==> src/rtl/stage_seq_pkg.sv <==
// -----------------------------------------------------------------------------
// stage_seq_pkg
// Shared definitions for the stage sequencer:
//   - state_e       : 3-bit FSM state encoding, IDLE = 0
//   - TMO_W_DEFAULT : default width of the per-stage timeout counter
//   - idx_width()   : width of a stage index (clog2, never below 1)
// -----------------------------------------------------------------------------
package stage_seq_pkg;

    localparam int TMO_W_DEFAULT    = 8;
    localparam int N_STAGES_DEFAULT = 3;

    typedef enum logic [2:0] {
        ST_IDLE  = 3'd0,
        ST_START = 3'd1,
        ST_WAIT  = 3'd2,
        ST_DONE  = 3'd3,
        ST_ERROR = 3'd4
    } state_e;

    // A single-stage build still needs a 1-bit index port.
    function automatic int idx_width(input int n);
        return (n > 1) ? $clog2(n) : 1;
    endfunction

endpackage

==> src/rtl/stage_timer.sv <==
// -----------------------------------------------------------------------------
// stage_timer
// Per-stage wait timer: cleared by 'clear', counts up by one while 'enable'
// is high and saturates at all-ones. 'hit' flags count == limit for a
// nonzero limit (a zero limit means "no timeout").
//
// Ports:
//   clk    in  : clock, rising edge
//   reset  in  : synchronous active-high reset (count -> 0)
//   clear  in  : synchronous clear, wins over enable
//   enable in  : count-up request
//   limit  in  : [TMO_W-1:0] compare value, 0 disables 'hit'
//   count  out : [TMO_W-1:0] current count
//   hit    out : count has reached a nonzero limit
// -----------------------------------------------------------------------------
module stage_timer
    import stage_seq_pkg::*;
#(
    parameter int TMO_W = TMO_W_DEFAULT
) (
    input  logic             clk,
    input  logic             reset,
    input  logic             clear,
    input  logic             enable,
    input  logic [TMO_W-1:0] limit,
    output logic [TMO_W-1:0] count,
    output logic             hit
);

    logic [TMO_W-1:0] count_q;
    logic [TMO_W-1:0] count_d;

    always_comb begin
        count_d = count_q;
        if (clear) begin
            count_d = '0;
        end else if (enable && (count_q != '1)) begin
            count_d = count_q + TMO_W'(1);
        end
    end

    // NOTE: reset is sampled on the clock edge, so it lives inside the
    // if/else of the clocked block rather than in the sensitivity list.
    always_ff @(posedge clk) begin
        if (reset) begin
            count_q <= '0;
        end else begin
            count_q <= count_d;
        end
    end

    assign count = count_q;
    assign hit   = (limit != '0) && (count_q == limit);

endmodule

==> src/rtl/stage_sequencer.sv <==
// -----------------------------------------------------------------------------
// stage_sequencer
// Moore FSM that runs N_STAGES stages in order. Each stage gets a one-cycle
// start_out pulse, then the FSM waits for that stage's done_in bit. After the
// last stage a one-cycle Done pulse is produced. abort returns to IDLE from
// any active state and from ERROR.
//
// Build option SEQ_TIMEOUT_EN: when defined, a stage_timer bounds each WAIT;
// reaching a nonzero timeout_lim without done moves to ERROR and records the
// stage in err_stage. When undefined there is no timer, ERROR is unreachable
// and err / err_stage are constant 0.
//
// Ports:
//   clk         in  : clock, rising edge
//   reset       in  : synchronous active-high reset
//   start       in  : run request, only honoured in IDLE
//   abort       in  : terminate request, beats done_in
//   done_in     in  : [N_STAGES-1:0] per-stage completion, only the current
//                     stage's bit is looked at
//   timeout_lim in  : [TMO_W-1:0] per-stage wait limit, 0 = no timeout
//   start_out   out : [N_STAGES-1:0] one-hot start pulse for current stage
//   busy        out : high in START, WAIT and DONE
//   stage_idx   out : [IDX_W-1:0] current stage
//   Done        out : one-cycle sequence-complete pulse
//   err         out : timeout error, held until the next accepted start
//   err_stage   out : [IDX_W-1:0] stage that timed out
// -----------------------------------------------------------------------------
module stage_sequencer
    import stage_seq_pkg::*;
#(
    parameter  int N_STAGES = N_STAGES_DEFAULT,
    parameter  int TMO_W    = TMO_W_DEFAULT,
    localparam int IDX_W    = idx_width(N_STAGES)
) (
    input  logic                clk,
    input  logic                reset,
    input  logic                start,
    input  logic                abort,
    input  logic [N_STAGES-1:0] done_in,
    input  logic [TMO_W-1:0]    timeout_lim,
    output logic [N_STAGES-1:0] start_out,
    output logic                busy,
    output logic [IDX_W-1:0]    stage_idx,
    output logic                Done,
    output logic                err,
    output logic [IDX_W-1:0]    err_stage
);

    state_e           state_q, state_d;
    logic [IDX_W-1:0] stage_q, stage_d;
    logic             timeout_hit;
    logic             last_stage;

    assign last_stage = (stage_q == IDX_W'(N_STAGES - 1));

`ifdef SEQ_TIMEOUT_EN
    logic             err_q, err_d;
    logic [IDX_W-1:0] err_stage_q, err_stage_d;
    logic             tmr_clear;
    logic             tmr_enable;
    logic [TMO_W-1:0] tmr_count;

    // The timer is cleared while the pulse goes out, so the first WAIT cycle
    // sees a count of 0.
    assign tmr_clear  = (state_q == ST_START);
    assign tmr_enable = (state_q == ST_WAIT);

    stage_timer #(
        .TMO_W (TMO_W)
    ) u_timer (
        .clk    (clk),
        .reset  (reset),
        .clear  (tmr_clear),
        .enable (tmr_enable),
        .limit  (timeout_lim),
        .count  (tmr_count),
        .hit    (timeout_hit)
    );
`else
    logic unused_timeout_lim;

    assign timeout_hit        = 1'b0;
    assign unused_timeout_lim = ^timeout_lim;
`endif

    // NOTE: every signal written here gets a default first, so no path
    // through the case can leave it unassigned and infer a latch.
    always_comb begin
        state_d = state_q;
        stage_d = stage_q;
`ifdef SEQ_TIMEOUT_EN
        err_d       = err_q;
        err_stage_d = err_stage_q;
`endif
        case (state_q)
            ST_IDLE: begin
                if (start) begin
                    state_d = ST_START;
                    stage_d = '0;
`ifdef SEQ_TIMEOUT_EN
                    err_d   = 1'b0;
`endif
                end
            end
            ST_START: begin
                state_d = abort ? ST_IDLE : ST_WAIT;
            end
            ST_WAIT: begin
                // Priority: abort, then done, then timeout.
                if (abort) begin
                    state_d = ST_IDLE;
                end else if (done_in[stage_q]) begin
                    if (last_stage) begin
                        state_d = ST_DONE;
                    end else begin
                        state_d = ST_START;
                        stage_d = stage_q + IDX_W'(1);
                    end
                end else if (timeout_hit) begin
                    state_d = ST_ERROR;
`ifdef SEQ_TIMEOUT_EN
                    err_d       = 1'b1;
                    err_stage_d = stage_q;
`endif
                end
            end
            ST_DONE: begin
                state_d = ST_IDLE;
            end
            ST_ERROR: begin
                if (abort) begin
                    state_d = ST_IDLE;
                end
            end
            default: begin
                state_d = ST_IDLE;
            end
        endcase
    end

    // NOTE: clocked state uses non-blocking assignments so every flop samples
    // the pre-edge values regardless of statement order.
    always_ff @(posedge clk) begin
        if (reset) begin
            state_q <= ST_IDLE;
            stage_q <= '0;
        end else begin
            state_q <= state_d;
            stage_q <= stage_d;
        end
    end

`ifdef SEQ_TIMEOUT_EN
    always_ff @(posedge clk) begin
        if (reset) begin
            err_q       <= 1'b0;
            err_stage_q <= '0;
        end else begin
            err_q       <= err_d;
            err_stage_q <= err_stage_d;
        end
    end

    assign err       = err_q;
    assign err_stage = err_stage_q;
`else
    assign err       = 1'b0;
    assign err_stage = '0;
`endif

    // Outputs decode only from registered state.
    always_comb begin
        start_out = '0;
        for (int i = 0; i < N_STAGES; i++) begin
            start_out[i] = (state_q == ST_START) && (stage_q == IDX_W'(i));
        end
    end

    assign busy      = (state_q == ST_START) || (state_q == ST_WAIT) ||
                       (state_q == ST_DONE);
    assign Done      = (state_q == ST_DONE);
    assign stage_idx = stage_q;

endmodule

==> config.mk <==
export PLATFORM = asap7
export DESIGN_NAME = stage_sequencer
export DESIGN_NICKNAME = d
export VERILOG_FILES = /design/src/rtl/stage_seq_pkg.sv /design/src/rtl/stage_timer.sv /design/src/rtl/stage_sequencer.sv
export SDC_FILE = /design/constraint.sdc
export NUM_CORES = 1
export LEC_CHECK = 0
export ABC_AREA = 0
export BUFFER_PORTS_ARGS = -buffer_cell BUFx2_ASAP7_75t_R
export CAP_MARGIN = 15
export CORE_AREA = 1 1 5.1 5.3
export CORNER = BC
export DETAILED_ROUTE_END_ITERATION = 10
export DIE_AREA = 0 0 6.1 6.3
export GPL_ROUTABILITY_DRIVEN = 0
export PLACE_DENSITY = 0.7
export SYNTH_ARGS = -nofsm -noshare
export SYNTH_HDL_FRONTEND = slang
export SYNTH_SLANG_ARGS = --single-unit
==> constraint.sdc <==
# times in ps, capacitances in fF
create_clock -name clk -period 185 [get_ports clk]
set_input_delay 37 -clock clk [delete_from_list [all_inputs] [get_ports clk]]
set_output_delay 37 -clock clk [all_outputs]
set_load 10 [all_outputs]
==> run metrics, run 1 <==
Critical Path Slowest Stage Cell DFFHQNx2; Post-Syn Instances 43; Non-Filler Instances a little under 90; P_leak approximately 4.5 nW; Vias about 410; post-synthesis cell area 5.263 um^2; Rel. slew slack 82.54%; Final Hold Vio Count 0; H-tree Lvls 1; syn_area_per_cell 0.1224 um^2; Tmin final between 150 and 200 ps; Die Y between 6 and 7 um; number of diodes 0; main combinational cell family by area after synthesis simple AND/OR/NAND/NOR gates; Detailed Route WL around 97 um; clock-pin slew on the worst setup and hold paths 7 ps; DRT iter0 DRCs 2; HPWL Detailed between 80 and 90 um; Inserted Clock Buffers 3; MaxCap Viol Count 0; Compound-Gate Fraction of Synth Area 21.88%; Net Switching between 0.03 and 0.04 mW; GRT overflow 0; CTS root buffer BUFx2; simple-gate portion of the synthesized area 34.35%; Sum Neg Setup Slack 0 ps; drt drc 0; Hold Path Class in2reg; Clock Tree Buf Depth 2; worst slew pin tran about 56 ps; Yosys top cell area share between 20% and 30%; clock share of power between 30% and 40%; maximum resistive drop on vdd slightly below 3 mV; count of port buffers added during placement 13; CP Cell Sequence INVx2 > NOR2x1 > AND3x1 > BUFx2; Comb pwr share between 20% and 30%; FP Rows 15; IO Pins 25; RSZ-0062 raised after global routing false; crit-path leading delay family flip-flops; Antenna Nets Post-Route 0; fraction of layout cells with a size suffix above 1 61.02%; Synth area leader DFFHQNx1; Fmax roughly 5600 MHz; first-pass GRT wire length around 170 um; Post-synth top cells AND3x1 (5), NAND2x1 (5), DFFHQNx1 (4); initial core utilization roughly 32%; DRT Pass-1 Iters 2; CP Capture Type output port; pwr/cell area about 14000 nW/um^2; CP Max Fanout 5; vias in the first global route 471; die width between 6 and 7 um; max incr delay on CP about 42 ps; adder-cell area share of the yosys netlist 0%; P&R area growth vs syn 32.97%; wire per inst approximately 1.1 um; gr usage total under 10%; core outline area between 15 and 20 um^2; Post-synth ARST share 0%; placed cells 85; Synth area leaders DFFHQNx1 (22%), AND3x1 (8.3%), NAND2x1 (8.3%), BUFx6f (5.5%), BUFx12f (5.0%); largest net degree at the start of global routing 7; Setup CP Type reg2out; Final Max Tran Viols 0; count of cell types in the netlist 22; cell-internal power roughly 0.067 mW; Final nets between 70 and 80; fillers 98; XOR/XNOR share of the synthesized area 0%; # clock sinks 4; M3 routed WL approximately 39 um; CP Launch Type flop; clock skew roughly 0.84 ps; Tcrit/Tclk final between 90% and 100%; worst-skew pair later-pin latency 25 ps; Yosys reg bits 4; DR vias/cell roughly 4.6; sequential fraction of the synthesis area ~22%; crit path DAT 141 ps; Final setup viols 0; Syn. warnings 1; CTS tree done; Top FF cell, synth DFFHQNx1; wire length on M4 roughly 15 um; run status finished clean; die area a little under 40 um^2; critical path data required time ~150 ps; M2 Wirelength 33 um; sequential power share 36.3%; switching share of total power between 30% and 40%; CP Buf/Inv Count 2
==> worst register-to-register path, delay by kind of cell, from the launching register on <==
kind	cells	stage delay, ps
DFF	1	57
and+or+nand+nor	2	51
AOI/OAI and AO/OA	3	53
==> metal layers <==
layer	vias up	share of wire [%]	global-route usage [%]
M6	0	0	0
M3	29	40	5.777
M5	0	8.2	3.700
M4	8	15	2.752
M1	171	-	-
M7	-	0	0
M2	201	34	6.660
==> cells in the final DEF, fill, tap and decap left out, types with 3 or more instances in the layout <==
cell type  count
NAND2x1        5
TIELOx1        3
BUFx2         16
AND3x1         5
BUFx3          4
==> state kept, by name (all words and copies together), names as in the netlist <==
register	flops
stage_idx	2
state_q	2
==> kinds of logic after synthesis <==
| group | count (synthesis) |
|---|---|
| AO/OA/AOI/OAI | 9 |
| flip-flops | 4 |
| buffers and inverters | 11 |
| other | 1 |
| AND/OR/NAND/NOR | 18 |
==> per-stage QoR <==
step           instance area [um^2]  hold WS [ps]  setup WS [ps]  util [%]  power, mW
6_report                      6.998         18.20          7.007     42.67    0.09982
3_3_place_gp                  6.663         45.02          13.52     40.62    0.06543
5_1_grt                       6.998         17.81          2.054     42.67     0.1034
3_5_place_dp                  6.663         45.53          12.18     40.62    0.06562
2_1_floorplan                 5.351         31.73          12.71         -    0.06200
4_1_cts                       6.984         18.26          4.521     42.58    0.09981
==> final cells by class <==
class                      count  area [um^2]  area share, %
tap                           30       0.8748          12.50
tie                            3       0.1312          1.875
timing repair buffer          17        1.298          18.54
clock buffer                   3       0.2187          3.125
multi-input combinational     27        2.960          42.29
inverter                       5       0.3208          4.583
sequential                     4        1.196          17.08
==> final timing paths <==
kind                 from      endpoint  slack [ps]  depth (start not counted)
max            state_q[1]  start_out[0]           7                          4
min                 reset  stage_idx[1]          18                          2
max reg2reg  stage_idx[0]  stage_idx[0]          16                          5
min reg2reg  stage_idx[1]  stage_idx[1]          65                          3
==> power by group through the flow <==
| stage | Clock, mW | Combinational, mW | Sequential [mW] |
|---|---|---|---|
| 5_1_grt | 0.0366 | 0.0305 | 0.0363 |
| 4_1_cts | 0.0343 | 0.0294 | 0.0361 |
| 6_report | 0.0342 | 0.0294 | 0.0363 |
| 3_3_place_gp | 0 | 0.0285 | 0.0369 |
| 2_1_floorplan | 0 | 0.0263 | 0.0357 |
| 3_5_place_dp | 0 | 0.0287 | 0.0370 |
==> what timing repair did <==
| action | in CTS | in global routing |
|---|---|---|
| setup buffers | 1 | 0 |
| hold buffers | 0 | 0 |
| endpoints found under the setup margin | 3 | 3 |
| gates resized for setup | 1 | 1 |
Note: power is estimated with default switching activity, not from simulation.
==> run 2: changes to the inputs <==
--- a/config.mk
+++ b/config.mk
@@ -7,5 +7,4 @@
 export LEC_CHECK = 0
 export ABC_AREA = 0
-export BUFFER_PORTS_ARGS = -buffer_cell BUFx2_ASAP7_75t_R
 export CAP_MARGIN = 15
 export CORE_AREA = 1 1 5.1 5.3
@@ -13,6 +12,7 @@
 export DETAILED_ROUTE_END_ITERATION = 10
 export DIE_AREA = 0 0 6.1 6.3
+export DONT_BUFFER_PORTS = 1
 export GPL_ROUTABILITY_DRIVEN = 0
-export PLACE_DENSITY = 0.7
+export PLACE_DENSITY = 0.56
 export SYNTH_ARGS = -nofsm -noshare
 export SYNTH_HDL_FRONTEND = slang
==> constraint.sdc (replaced) <==
# times in ps, capacitances in fF
create_clock -name clk -period 185 [get_ports clk]
set_input_delay 37 -clock clk [delete_from_list [all_inputs] [get_ports clk]]
set_output_delay 37 -clock clk [all_outputs]
set_load 5 [all_outputs]
==> run metrics, run 2 (synthesized netlist as in run 1, its figures left out) <==
run status finished clean; Detailed Route WL 93 um (-4.1%); die area 38.43 um^2 (unchanged); CP Max Fanout 6 (+1); Inserted Clock Buffers 3 (unchanged); core outline area 16.40 um^2 (unchanged); P_leak 3.619 nW (-20%); fin util 36.27% (-6.4 points); DRT iter0 DRCs 0 (-2); Final setup viols 0 (unchanged); CP Cell Sequence INVx2 > NOR2x1 > AND3x1; Finished Cell Area 5.949 um^2 (-15%); Setup CP Type reg2out; Multi-input gate area 2.960 um^2 (unchanged); HPWL Detailed 75.50 um (-6.9%); initial core utilization 32.09% (unchanged); fillers 92 (-6.1%); Die Y 6.300 um (unchanged); Rel. slew slack 84.23% (+1.7 points); pwr/cell area 15010 nW/um^2 (+5.3%); GRT overflow 0 (unchanged); Hold Path Class in2reg; post-place setup slack 13.51 ps (+1.324 ps); Clock Tree Buf Depth 2 (unchanged); Critical Path Slowest Stage Cell DFFHQNx2; IO Pins 25 (unchanged); FP Rows 15 (unchanged); number of diodes 0 (unchanged); Final nets 62 (-18%); vias in the first global route 358 (-24%); die width 6.100 um (unchanged); gr usage total 3.153% (-0.58 points); Non-Filler Instances 75 (-16%); most frequent cells in the layout NAND2x1 (5), AND3x1 (5); Antenna Nets Post-Route 0 (unchanged); Tmin final 177.3 ps (-0.6559 ps); RSZ-0062 raised after global routing false; crit path DAT 140 ps (about the same); clock skew 0.8944 ps (+0.05500 ps); Hold Buf Count CTS 0 (unchanged); largest net degree at the start of global routing 7 (unchanged); Final Max Tran Viols 0 (unchanged); MaxCap Viol Count 0 (unchanged); CTS root buffer BUFx2; DRT Pass-1 Iters 1 (-1); CP Launch Type flop; critical path data required time 148 ps (about the same); fin worst setup slack 7.663 ps (+0.6559 ps); worst slew pin tran 50.46 ps (-5.429 ps); register area 1.181 um^2 (-1.2%); drt drc 0 (unchanged); CTS tree done; first-pass GRT wire length 145 um (-14%); Fmax 5639 MHz (+0.37%); Tcrit/Tclk final 95.86% (-0.35 points); Vias 354 (-13%); clock-pin slew on the worst setup and hold paths 7 ps (about the same); P&R area growth vs syn 13.03%; H-tree Lvls 1 (unchanged); Post-DP Area 5.715 um^2 (-14%); maximum resistive drop on vdd 2.868 mV (-3.4%); Sum Neg Setup Slack 0 ps (unchanged); count of port buffers added during placement 0 (-13); placed cells 72 (-15%); # clock sinks 4 (unchanged); DR vias/cell 4.720 (+2.7%); fraction of layout cells with a size suffix above 1 46.67% (-14 points); max incr delay on CP 50 ps (+8 ps); CP Capture Type output port; worst-skew pair later-pin latency 25 ps (about the same); wire per inst 1.240 um (+14%); Final Hold Vio Count 0 (unchanged)
[run 2: changes by cell type in the layout (fill, tap and decap cells not counted), sizes merged]
| cell | change |
|---|---|
| BUF | -14 |
[run 2: area by class of cell]
class	count	share of cell area [%]
multi-input cells	27	49.75
clock buffers	3	3.676
tie cells	3	2.206
inverters	5	5.392
well taps	30	14.71
flip-flops and latches	4	19.85
repair buffers	3	4.412
[run 2: report_power, final]
part	leakage [nW]	switching [mW]	internal, mW	total [mW]
logic	2.79	0.0112	0.00734	0.0186
clock network	0.130	0.0131	0.0213	0.0344
registers	0.700	0.00205	0.0343	0.0364
total	3.62	0.0263	0.0630	0.0893
[run 2: repair_timing]
action | in CTS | in global routing
setup buffers | 0 | 0
gates resized for setup | 0 | 1
endpoints found under the setup margin | 0 | 3
[run 2: final timing paths]
check,to,from,cells past startpoint,slack [ps]
worst min-delay path,stage_idx[1],reset,1,5
worst max register to register,stage_idx[0],stage_idx[0],5,16
worst min register to register,stage_idx[1],state_q[1],2,62
worst max-delay path,start_out[1],state_q[1],3,8
[run 2: metrics by stage]
step,hold slack (ps),power [mW]
floorplan,31.73,0.05665
global placement,32.07,0.05552
global route,4.451,0.09244
CTS,5.072,0.08992
detailed placement,32.29,0.05552
finish,5.181,0.08931
[run 2: worst max-delay path: cells and delay by family, from the launching register on]
kind | cells | cell delay [ps]
AND/OR/NAND/NOR | 2 | 50
flip-flops | 1 | 50
buffers and inverters | 1 | 14
[run 2: routing by layer]
metal,GRT usage (%),routed length [um],share of wire [%],up-vias
M2,5.822,35,38,171
M5,2.829,8,8.6,0
M3,4.963,35,38,29
M6,0,0,0,0
M1,-,-,-,143
M4,2.294,14,15,11
M7,0,0,0,-
